[config.mk]
export PLATFORM = ihp-sg13g2
export DESIGN_NAME = mac_ctrl
export DESIGN_NICKNAME = d
export VERILOG_FILES = /design/src/rtl/mac_pkg.sv /design/src/rtl/mac_out_packer.sv /design/src/rtl/mac_ctrl.sv
export SDC_FILE = /design/constraint.sdc
export NUM_CORES = 1
export LEC_CHECK = 0
export ABC_AREA = 1
export BUFFER_PORTS_ARGS = -buffer_cell sg13g2_buf_4
export CORE_AREA = 24 24 128 182
export CTS_CLUSTER_DIAMETER = 100
export DETAILED_ROUTE_END_ITERATION = 8
export DIE_AREA = 0 0 152 206
export GPL_ROUTABILITY_DRIVEN = 0
export PLACE_DENSITY = 0.85
export SETUP_SLACK_MARGIN = 0.4
export SKIP_LAST_GASP = 1
export SYNTH_ARGS = -nofsm -noshare
export SYNTH_HDL_FRONTEND = slang
export SYNTH_HIERARCHICAL = 1
export SYNTH_SLANG_ARGS = --single-unit
[constraint.sdc]
create_clock -name CLK -period 4.08 [get_ports CLK]
set_clock_uncertainty 0.2 [all_clocks]
set_input_delay 0.612 -clock CLK [delete_from_list [all_inputs] [get_ports CLK]]
set_output_delay 0.612 -clock CLK [all_outputs]
set_load 0.02 [all_outputs]
[src/rtl/mac_pkg.sv]
// Shared constants, state encoding and helpers for the matrix-multiply
// sequencer and its output packer.
package mac_pkg;

    localparam int DIM_MAX     = 8;
    localparam int OUT_ENTRIES = 16;
    localparam int SLOT_W      = 16;
    localparam int SLOTS       = 4;

    localparam int M_MSB = 11;
    localparam int M_LSB = 8;
    localparam int N_MSB = 7;
    localparam int N_LSB = 4;
    localparam int T_MSB = 3;
    localparam int T_LSB = 0;

    typedef enum logic [3:0] {
        ST_IDLE,
        ST_RD_I,
        ST_LD_I,
        ST_RD_W,
        ST_GO,
        ST_WAIT,
        ST_WR,
        ST_ZWR,
        ST_FIN
    } state_e;

    function automatic logic [7:0] n_to_mask(input logic [3:0] n);
        logic [8:0] m;
        m = (9'd1 << n) - 9'd1;
        return m[7:0];
    endfunction

endpackage

[src/rtl/mac_out_packer.sv]
// Four 16-bit result slots concatenated into one 64-bit output word,
// slot 0 in the most significant position.
module mac_out_packer
    import mac_pkg::*;
(
    input  logic                    clk_i,
    input  logic                    rst_ni,
    input  logic                    clr_i,
    input  logic                    wr_i,
    input  logic [1:0]              slot_i,
    input  logic [SLOT_W-1:0]       data_i,
    output logic [SLOTS*SLOT_W-1:0] word_o
);

    logic [SLOTS-1:0][SLOT_W-1:0] slot_q;

    always_ff @(posedge clk_i or negedge rst_ni) begin
        if (!rst_ni) begin
            slot_q <= '0;
        end else if (clr_i) begin
            slot_q <= '0;
        end else if (wr_i) begin
            slot_q[slot_i] <= data_i;
        end
    end

    assign word_o = {slot_q[0], slot_q[1], slot_q[2], slot_q[3]};

endmodule

[src/rtl/mac_ctrl.sv]
// Sequencer for the 8x8 int8 matrix-multiply engine: walks the input and
// weight SRAMs, drives the MAC datapath and fills all output SRAM entries.
module mac_ctrl #(
    parameter int OUT_ENTRIES = 16,
    parameter int DIM_MAX     = 8
) (
    input  logic        CLK,
    input  logic        RSTN,
    input  logic        START,
    input  logic [11:0] MNT,
    output logic        BUSY,
    output logic        DONE,
    output logic        ERR,
    output logic        EN_I,
    output logic [2:0]  ADDR_I,
    output logic        EN_W,
    output logic [2:0]  ADDR_W,
    output logic        EN_O,
    output logic        RW_O,
    output logic [3:0]  ADDR_O,
    output logic [63:0] WDATA_O,
    output logic        DP_LD_I,
    output logic        DP_LD_W,
    output logic        DP_GO,
    output logic [7:0]  DP_NMASK,
    input  logic        DP_DONE,
    input  logic [15:0] DP_RES
);

    import mac_pkg::*;

    state_e      state_q, state_d;
    logic [2:0]  t_q, t_d, m_q, m_d;
    logic [3:0]  addr_q, addr_d;
    logic [3:0]  mlim_q, mlim_d, tlim_q, tlim_d;
    logic [7:0]  nmask_q, nmask_d;
    logic        armed_q, armed_d, err_q, err_d;
    logic        pk_clr, pk_wr;
    logic [63:0] pk_word;
    logic [3:0]  f_m, f_n, f_t, t_nxt;
    logic        legal, last_m, last_addr;

    assign f_m = MNT[M_MSB:M_LSB];
    assign f_n = MNT[N_MSB:N_LSB];
    assign f_t = MNT[T_MSB:T_LSB];

    assign legal = (f_m != 4'd0) && (f_m <= 4'(DIM_MAX))
                && (f_n != 4'd0) && (f_n <= 4'(DIM_MAX))
                && (f_t != 4'd0) && (f_t <= 4'(DIM_MAX));

    assign last_m    = ({1'b0, m_q} == mlim_q - 4'd1);
    assign last_addr = (addr_q == 4'(OUT_ENTRIES - 1));
    assign t_nxt     = {1'b0, t_q} + 4'd1;

    always_comb begin
        state_d = state_q;
        t_d     = t_q;
        m_d     = m_q;
        addr_d  = addr_q;
        mlim_d  = mlim_q;
        tlim_d  = tlim_q;
        nmask_d = nmask_q;
        armed_d = armed_q;
        err_d   = err_q;
        pk_clr  = 1'b0;
        pk_wr   = 1'b0;
        unique case (state_q)
            ST_IDLE: begin
                if (START && armed_q) begin
                    armed_d = 1'b0;
                    if (legal) begin
                        mlim_d  = f_m;
                        tlim_d  = f_t;
                        nmask_d = n_to_mask(f_n);
                        t_d     = '0;
                        m_d     = '0;
                        addr_d  = '0;
                        err_d   = 1'b0;
                        pk_clr  = 1'b1;
                        state_d = ST_RD_I;
                    end else begin
                        err_d   = 1'b1;
                        state_d = ST_FIN;
                    end
                end else if (!START) begin
                    armed_d = 1'b1;
                end
            end
            ST_RD_I: state_d = ST_LD_I;
            ST_LD_I: state_d = ST_RD_W;
            ST_RD_W: state_d = ST_GO;
            ST_GO:   state_d = ST_WAIT;
            ST_WAIT: begin
                if (DP_DONE) begin
                    pk_wr = 1'b1;
                    if (m_q[1:0] == 2'd3 || last_m) begin
                        state_d = ST_WR;
                    end else begin
                        m_d     = m_q + 3'd1;
                        state_d = ST_RD_W;
                    end
                end
            end
            ST_WR, ST_ZWR: begin
                addr_d = addr_q + 4'd1;
                pk_clr = 1'b1;
                if (last_addr) begin
                    state_d = ST_FIN;
                end else if (!addr_q[0]) begin
                    // Upper half of a row: more columns, or a zero word
                    if (state_q == ST_WR && !last_m) begin
                        m_d     = m_q + 3'd1;
                        state_d = ST_RD_W;
                    end else begin
                        state_d = ST_ZWR;
                    end
                end else begin
                    t_d     = t_nxt[2:0];
                    m_d     = '0;
                    state_d = (t_nxt < tlim_q) ? ST_RD_I : ST_ZWR;
                end
            end
            ST_FIN: begin
                state_d = ST_IDLE;
                if (!START) armed_d = 1'b1;
            end
            default: state_d = ST_IDLE;
        endcase
    end

    always_ff @(posedge CLK or negedge RSTN) begin
        if (!RSTN) begin
            state_q <= ST_IDLE;
            t_q     <= '0;
            m_q     <= '0;
            addr_q  <= '0;
            mlim_q  <= '0;
            tlim_q  <= '0;
            nmask_q <= '0;
            armed_q <= 1'b0;
            err_q   <= 1'b0;
        end else begin
            state_q <= state_d;
            t_q     <= t_d;
            m_q     <= m_d;
            addr_q  <= addr_d;
            mlim_q  <= mlim_d;
            tlim_q  <= tlim_d;
            nmask_q <= nmask_d;
            armed_q <= armed_d;
            err_q   <= err_d;
        end
    end

    mac_out_packer u_packer (
        .clk_i  (CLK),
        .rst_ni (RSTN),
        .clr_i  (pk_clr),
        .wr_i   (pk_wr),
        .slot_i (m_q[1:0]),
        .data_i (DP_RES),
        .word_o (pk_word)
    );

    assign BUSY     = (state_q != ST_IDLE) && (state_q != ST_FIN);
    assign DONE     = (state_q == ST_FIN);
    assign ERR      = DONE && err_q;
    assign EN_I     = (state_q == ST_RD_I);
    assign ADDR_I   = EN_I ? t_q : '0;
    assign EN_W     = (state_q == ST_RD_W);
    assign ADDR_W   = EN_W ? m_q : '0;
    assign EN_O     = (state_q == ST_WR) || (state_q == ST_ZWR);
    assign RW_O     = EN_O;
    assign ADDR_O   = EN_O ? addr_q : '0;
    assign WDATA_O  = (state_q == ST_WR) ? pk_word : '0;
    assign DP_LD_I  = (state_q == ST_LD_I);
    assign DP_LD_W  = (state_q == ST_GO);
    assign DP_GO    = (state_q == ST_GO);
    assign DP_NMASK = nmask_q;

endmodule

==> results of run 1 <==
## power groups by stage
stage	registers, mW	logic [mW]	clock network, mW
CTS	1.64	0.653	0.865
floorplan	1.64	0.418	0
finish	1.64	0.652	0.859
detailed placement	1.65	0.648	0
global placement	1.64	0.625	0
global route	1.65	0.718	0.900
## placed cells by master, fill, tap and decap left out
cell type    n
inv_2        2
xor2_1       2
nor2_2       5
a21oi_1     16
nand2b_1     9
mux2_1       6
nor3_1       5
nor3_2       1
buf_16      16
nand3_1     80
buf_4      123
inv_4        4
xnor2_1      3
buf_8        1
nor4_1       3
a22oi_1      3
nor2_1      31
inv_1       37
inv_8        2
nand2_1    159
and2_1       1
o21ai_1     17
buf_1       60
nand2_2     23
dfrbpq_1    96
nor2b_1     86
## routing by layer
metal   vias up  routed length [um]  GRT usage
Metal5        -                   6          0
Metal4        2                1090    0.00249
Metal3      187                9220      0.138
Metal2     2182               10900      0.244
Metal1     2393                   -          -
## worst min-delay path, cell delays in order (launching register included)
cell      delay (ns)
dfrbpq_1        0.18
nand2_1         0.04
o21ai_1         0.04
## final timing paths
path / from / end / slack (ns) / cells after the start
max: state_q[3] / WDATA_O[8] / 1.25 / 12
max reg2reg: state_q[1] / u_packer/word_o[27] / 1.90 / 13
min: DP_NMASK[5] / DP_NMASK[5] / 0.09 / 2
max in group asynchronous: RSTN / state_q[3] / 2.35 / 5
min reg2reg: DP_NMASK[5] / DP_NMASK[5] / 0.09 / 2
min in group asynchronous: RSTN / u_packer/word_o[58] / 0.51 / 2
## cell families after synthesis
group	share of synthesized area
AO/OA/AOI/OAI	0.0356
XOR/XNOR	0.00779
buffers and inverters	0.0774
flip-flops	0.505
multiplexers	0.0117
AND/OR/NAND/NOR	0.362
## registers in the layout, indices dropped and copies added, names as in the netlist
register,cells
m_q,3
armed_q,1
u_packer/word_o,64
mlim_q,4
t_q,3
state_q,4
tlim_q,4
addr_q,4
err_q,1
DP_NMASK,8
## stage by stage
step                      total power, mW  hold WS (ns)
final                                3.15        0.0903
after global routing                 3.27         0.104
after CTS                            3.15        0.0930
after detailed placement             2.30        0.0839
after global placement               2.27        0.0793
after floorplan                      2.06        0.0691
## layout make-up
class | count | share of cell area
flip-flops and latches | 96 | 0.397
multi-input cells | 450 | 0.328
repair buffers | 183 | 0.187
clock buffers | 17 | 0.0632
inverters | 45 | 0.0249
==> results.toml, run 1 <==
[floorplanning]
rows = 41
die_x_um = 152
die_h_um = 206
tap_cells = 0
dieArea_sq_um = 31300
core_sq_um = 16100
ios = 124
start_util = 0.579

[synth]
synth_top_area_cell = "dfrbpq_1"
synthesis.area_sq_um = 9310
yosysUniqueCellTypes = 27
seq_area_frac_synth = 0.505
ys_seq_elements = 96
syn-num-nets = 651
synth_ff_type = "dfrbpq_1"
yosys-top-cells-count = "159 x nand2_1, 96 x dfrbpq_1, 86 x nor2b_1"
synthTopCellsByArea = "dfrbpq_1 51%, nand2_1 12%, nor2b_1 8.4%"
syn_avg_cell_area_sq_um = 15.0
synth.top_cell.area_share = 0.505
syn-instance-count = 619
yosysWarnings = 4
synth_most_common_cell = "nand2_1"

[power]
switching_share = 0.234
p_switching_mw = 0.736
pwr-share-clk = 0.273
p_leak_nw = 361
internal-power_mw = 2.41
p_per_area_nw_per_um2 = 265
ir_worst_vdd_uv = 5240
combPwrFrac = 0.207
pwr-share-seq = 0.520

[sta]
period_needed_ns = 2.83
finalSetupViolCount = 0
setup_ws_ns = 1.25
fin_tns_setup_ns = 0
grt_setup_unrepaired = "no"
worst_pin_slew_ns = 0.412
period_share = 0.693
max_freq_ghz = 0.354
drv_slew = 0
drv_fanout = 1
hold_viol_final = 0
maxSlewHeadroom = 0.836

[cells_and_area]
final_util = 0.738
drive_above_1_share = 0.224
instances_no_fill = 791
multi_input_area_sq_um = 3890
seqCellArea_sq_um = 4700
diodes = 0
nets = 825
final_area_sq_um = 11900
fill_cells = 711
syn2layout_area_growth_pct = 27.3

[route]
antenna_left = 0
drt-pass1-iter-count = 5
totalWireLength_um = 21200
drt_iter0_markers = 337
wire_per_inst_um = 26.9
drc = 0
dr_total_vias = 4764
vias_per_cell = 6.02

[critical_path]
path_cells = "inv_1 -> nand2_1 -> nor2_2 -> inv_2 -> nor2_1 -> inv_1 -> buf_1 -> buf_1 -> buf_1 -> buf_1 -> nor2b_1 -> buf_4"
crit_type = "flop to output pin"
crit_required_ns = 3.27
cp.arrival_ns = 2.02
cp-end-kind = "output pin"
cp-start-kind = "flop"
slowest_stage = "dfrbpq_1"
cp_slowest_stage_delay_ns = 0.20
path_delay_family = "buffers and inverters"
crit_top_cell = "buf_1"
path_buf_inv = 8
cp_max_fo = 8

[run_status]
violations = "fanout limit"
status = "finished, violations left"

[global_route]
grt_antenna_before_repair = 0
grt_start_max_net_pins = 17
grt-ovfl-total = 0
grt_first_pass_wirelength_um = 32700
grt_usage = 0.0928
grt_pass1_vias = 4685

[placement]
place_hpwl_um = 17400
io_buffer_count = 123
dpl.cell_count = 774
pre_cts_slack_ns = 1.58
dpl-instance-area_sq_um = 11100

[cts]
cts_setup_buffers = 0
clock_path_buffers = 2
ctsResizeCount = 0
cts-root-buf = "buf_8"
cts_max_level = 4
cts_buffers = 17
cts.sinks = 96
cts_tree = "done"
path_clk_slew_ns = 0.03
clk-insertion-delay-late_ns = 0.30
ctsHoldBuffers = 0

[hold_path]
hold_path.class = "flop to flop"

[run]
drv_cap = 0
Power figures use the tool's default switching activity.
==> run 2, diff against run 1 <==
- CORE_AREA: 24 24 128 182 -> 24 24 132 188
- DIE_AREA: 0 0 152 206 -> 0 0 156 212
- PLACE_DENSITY: 0.85 -> 0.79
- clock period: 4.08 -> 2.65 ns (I/O delays scaled with it)
==> run 2 against run 1 <==
The flow still finishes with violations (fanout limit). Combinational power rose by 53%. Routed wire length fell by 0.79%. Critical path depth fell by 2. Register-to-register slack got worse by 1.2 ns. Total power rose by 54%. Non-clock buffer count did not move. Design area rose by 0.18%. Worst setup slack got worse by 0.68 ns. Die area rose by 5.6%. Sequential power rose by 54%. Count of clock-buffer cells in the layout did not move. Global-route usage fell by 0.48 points. Critical endpoint is now WDATA_O[55].
==> results.toml, run 2 (same netlist as run 1, synthesis figures left out) <==
[run_status]
status = "finished, violations left"
violations = "fanout limit"

[route]
vias_per_cell = 5.90
antenna_left = 0
dr_total_vias = 4663
drt-pass1-iter-count = 4
wire_per_inst_um = 26.6
drc = 0
drt_iter0_markers = 365
totalWireLength_um = 21100

[sta]
worst_pin_slew_ns = 0.381
drv_fanout = 1
max_freq_ghz = 0.481
finalSetupViolCount = 0
period_share = 0.785
drv_slew = 0
grt_setup_unrepaired = "no"
hold_viol_final = 0
period_needed_ns = 2.08
fin_tns_setup_ns = 0
maxSlewHeadroom = 0.848

[run]
drv_cap = 0

[cts]
ctsHoldBuffers = 0
path_clk_slew_ns = 0.03
cts.sinks = 96
cts_buffers = 17
clock_path_buffers = 2
cts_tree = "done"
cts_max_level = 4
cts-root-buf = "buf_8"
clk-insertion-delay-late_ns = 0.30

[critical_path]
cp-start-kind = "flop"
cp_max_fo = 8
crit_type = "flop to output pin"
cp-end-kind = "output pin"
path_buf_inv = 6
cp_slowest_stage_delay_ns = 0.20
regToRegSetupSlack_ns = 0.69
slowest_stage = "dfrbpq_1"
crit_start = "state_q[3]"
timing.rr.end = "u_packer/word_o[17]"
path_delay_family = "buffers and inverters"
crit_required_ns = 2.05
cp.arrival_ns = 1.48
worstRegToRegCells = 10
path_cells = "inv_1 -> nand2_2 -> nor2_2 -> inv_2 -> nor2_2 -> inv_2 -> buf_2 -> buf_2 -> nor2b_1 -> buf_4"
reg2reg_from = "state_q[3]"

[floorplanning]
die_x_um = 156
core_sq_um = 17100
dieArea_sq_um = 33100
start_util = 0.543
tap_cells = 0
rows = 42
ios = 124
die_h_um = 212

[placement]
io_buffer_count = 123
place_hpwl_um = 17500

[cells_and_area]
syn2layout_area_growth_pct = 27.6
final_cell_mix = "158 x nand2_1, 123 x buf_4, 96 x dfrbpq_1"
largest_register_ffs = 64
nets = 825
layout_commonest_cell = "nand2_1"
drive_above_1_share = 0.236
diodes = 0

[hold_path]
min_to = "armed_q"
hold_path.class = "input pin to flop"
min_from = "START"
hold_depth = 2

[global_route]
grt-ovfl-total = 0
grt_pass1_vias = 4543
grt_first_pass_wirelength_um = 32100
grt_usage = 0.0879
grt_start_max_net_pins = 17
grt_antenna_before_repair = 0

[power]
p_leak_nw = 416
ir_worst_vdd_uv = 14000
power_mw = 4.84
p_per_area_nw_per_um2 = 407
## run 2: cell count changes in the layout (fill, tap and decap cells not counted)
cell	change
nor2_2	+1
nand2_1	-1
buf_2	+7
nand2_2	+1
inv_2	+1
inv_1	-1
buf_1	-7
nor2_1	-1
## run 2: routing by layer
layer	up-vias	track usage	routed length [um]
Metal1	2392	-	-
Metal2	2105	0.227	10800
Metal3	164	0.133	9240
Metal4	2	0.00150	1030
Metal5	-	0	28
## run 2: timing repair
action                     in CTS  in global routing
setup buffers                   1                  1
pin swaps                       1                  0
resized for setup               2                  6
setup endpoints to repair      59                 22
## run 2: cell type report
type | instances | area (sq um)
fill | 843 | 5270
sequential | 96 | 4700
multi-input combinational | 450 | 3900
inverter | 45 | 298
timing repair buffer | 183 | 2230
clock buffer | 17 | 749
## run 2: worst max-delay path by stage
| stage | to | cells after the start |
|---|---|---|
| 2_1_floorplan | WDATA_O[10] | 8 |
| 3_3_place_gp | WDATA_O[26] | 10 |
| 3_5_place_dp | WDATA_O[55] | 10 |
| 4_1_cts | WDATA_O[35] | 10 |
| 5_1_grt | WDATA_O[61] | 10 |
| 6_report | WDATA_O[55] | 10 |
## run 2: stage by stage
step	utilization	hold WS, ns	std cells	setup WS, ns	cell area [sq um]
CTS	0.692	0.0547	790	0.401	11900
global route	0.693	0.0516	791	0.421	11900
floorplan	-	0.0691	619	0.839	9310
detailed placement	0.647	0.0846	772	0.519	11100
finish	0.693	0.0747	791	0.570	11900
global placement	0.647	0.0790	772	0.577	11100
## run 2: power by group
part	internal, mW	switching (mW)	total, mW
registers	2.38	0.140	2.52
logic	0.428	0.572	1.00
clock network	0.903	0.411	1.31
total	3.72	1.12	4.84
==> run 3, diff against run 2 <==
- clock period: 2.65 -> 2.1 ns (I/O delays scaled with it)
==> run 3 against run 2 <==
The run still ends with fanout limit unresolved. Count of clock-buffer cells in the layout is the same. Combinational power grew 61%. Via count grew 11%. Global-route usage grew 0.63 points. First-iteration DRC count grew 14%. Flip-flop and latch count is the same. Critical endpoint is now WDATA_O[30]. Largest power group unchanged.
==> results.toml, run 3 (same netlist as run 1, synthesis figures left out) <==
[cts]
path_clk_slew_ns = 0.03
cts_buffers = 17
clk-insertion-delay-late_ns = 0.30
clock_path_buffers = 2
cts_max_level = 4
cts-root-buf = "buf_8"
cts.sinks = 96
cts_tree = "done"

[critical_path]
crit_type = "flop to output pin"
crit_start = "state_q[3]"
cp-start-kind = "flop"
cp-end-kind = "output pin"
reg2reg_from = "state_q[3]"
cp.arrival_ns = 1.20
regToRegSetupSlack_ns = 0.41
timing.rr.end = "u_packer/word_o[43]"
cp_max_fo = 8
worstRegToRegCells = 12
crit_required_ns = 1.58

[cells_and_area]
final_util = 0.785
layout_commonest_cell = "nand2_1"
instances_no_fill = 820
largest_register_ffs = 64
syn2layout_area_growth_pct = 44.6
seqCellArea_sq_um = 4710
nets = 854
fill_cells = 612
drive_above_1_share = 0.368
multi_input_area_sq_um = 4200
final_cell_mix = "157 x nand2_1, 93 x dfrbpq_1, 80 x nand3_1"
diodes = 0

[route]
vias_per_cell = 6.34
wl_metal3_um = 10400
drc = 0
drt_iter0_markers = 417
routedLengthmetal2_um = 13200
dr_total_vias = 5199
drt-pass1-iter-count = 5
antenna_left = 0
route.metal4.wl_um = 1980
wire_per_inst_um = 31.2
totalWireLength_um = 25600

[power]
p_per_area_nw_per_um2 = 482
ir_worst_vdd_uv = 7390
power_mw = 6.49
p_leak_nw = 390

[placement]
place_hpwl_um = 17800
dpl.cell_count = 783
io_buffer_count = 123

[sta]
maxSlewHeadroom = 0.885
fin_tns_setup_ns = 0
period_share = 0.818
drv_slew = 0
max_freq_ghz = 0.582
finalHoldWorstSlack_ns = 0.0152
period_needed_ns = 1.72
hold_viol_final = 0
drv_fanout = 1
worst_pin_slew_ns = 0.289
grt_setup_unrepaired = "yes"
finalSetupViolCount = 0

[run_status]
status = "finished, violations left"
violations = "fanout limit"

[global_route]
grt_first_pass_wirelength_um = 34400
grt_start_max_net_pins = 17
grt-ovfl-total = 0
grt_pass1_vias = 4814
grt_antenna_before_repair = 0
grt_usage = 0.0943

[floorplanning]
start_util = 0.543
dieArea_sq_um = 33100
die_h_um = 212
die_x_um = 156
tap_cells = 0
ios = 124
core_sq_um = 17100
rows = 42

[hold_path]
hold_path.class = "input pin to async pin"

[run]
drv_cap = 0
[run 3: cell count changes in the layout (fill, tap and decap cells not counted), sizes merged]
cell / before / now
dlygate4sd3: 0 / 4
buf: 200 / 225
[run 3: what timing repair did]
action / 4_1_cts / 5_1_grt
setup buffers: 10 / 6
hold buffers: 2 / 2
gates resized for setup: 116 / 87
endpoints found under the setup margin: 135 / 136
pin swaps: 4 / 6
hold endpoints to repair: 2 / 2
[run 3: worst max-delay path by stage]
stage	end	slack (ns)
floorplan	WDATA_O[10]	0.37
global placement	u_packer/word_o[22]	0.23
detailed placement	u_packer/word_o[6]	0.14
CTS	WDATA_O[5]	0.38
global route	WDATA_O[17]	0.30
finish	WDATA_O[30]	0.38
[run 3: through the flow]
| step | setup WS, ns | area [sq um] |
|---|---|---|
| floorplan | 0.371 | 9310 |
| global placement | 0.228 | 11200 |
| detailed placement | 0.140 | 11200 |
| CTS | 0.385 | 12700 |
| global route | 0.300 | 13500 |
| finish | 0.382 | 13500 |
[run 3: worst max-delay path, stage by stage, from the launching register on]
cell      delay (ns)
dfrbpq_2        0.19
inv_4           0.03
nand2_2         0.06
nor2_2          0.07
inv_2           0.04
nor2_2          0.08
inv_4           0.06
buf_16          0.10
buf_16          0.08
nor2b_2         0.08
buf_8           0.10
[run 3: final cells by class]
type | count | area share
Clock buffer | 17 | 0.0556
Inverter | 45 | 0.0230
Multi-Input combinational cell | 450 | 0.312
Sequential cell | 96 | 0.350
Timing Repair Buffer | 212 | 0.260
[run 3: power by group]
part / switching, mW / internal [mW]
logic: 0.861 / 0.746
clock network: 0.542 / 1.14
registers: 0.183 / 3.01
[run 3: routing by layer]
metal,track usage,share of wire,vias up
Metal1,-,-,2451
Metal2,0.244,0.52,2465
Metal3,0.140,0.41,278
Metal4,0.00424,0.077,5
Metal5,0,0.0011,-
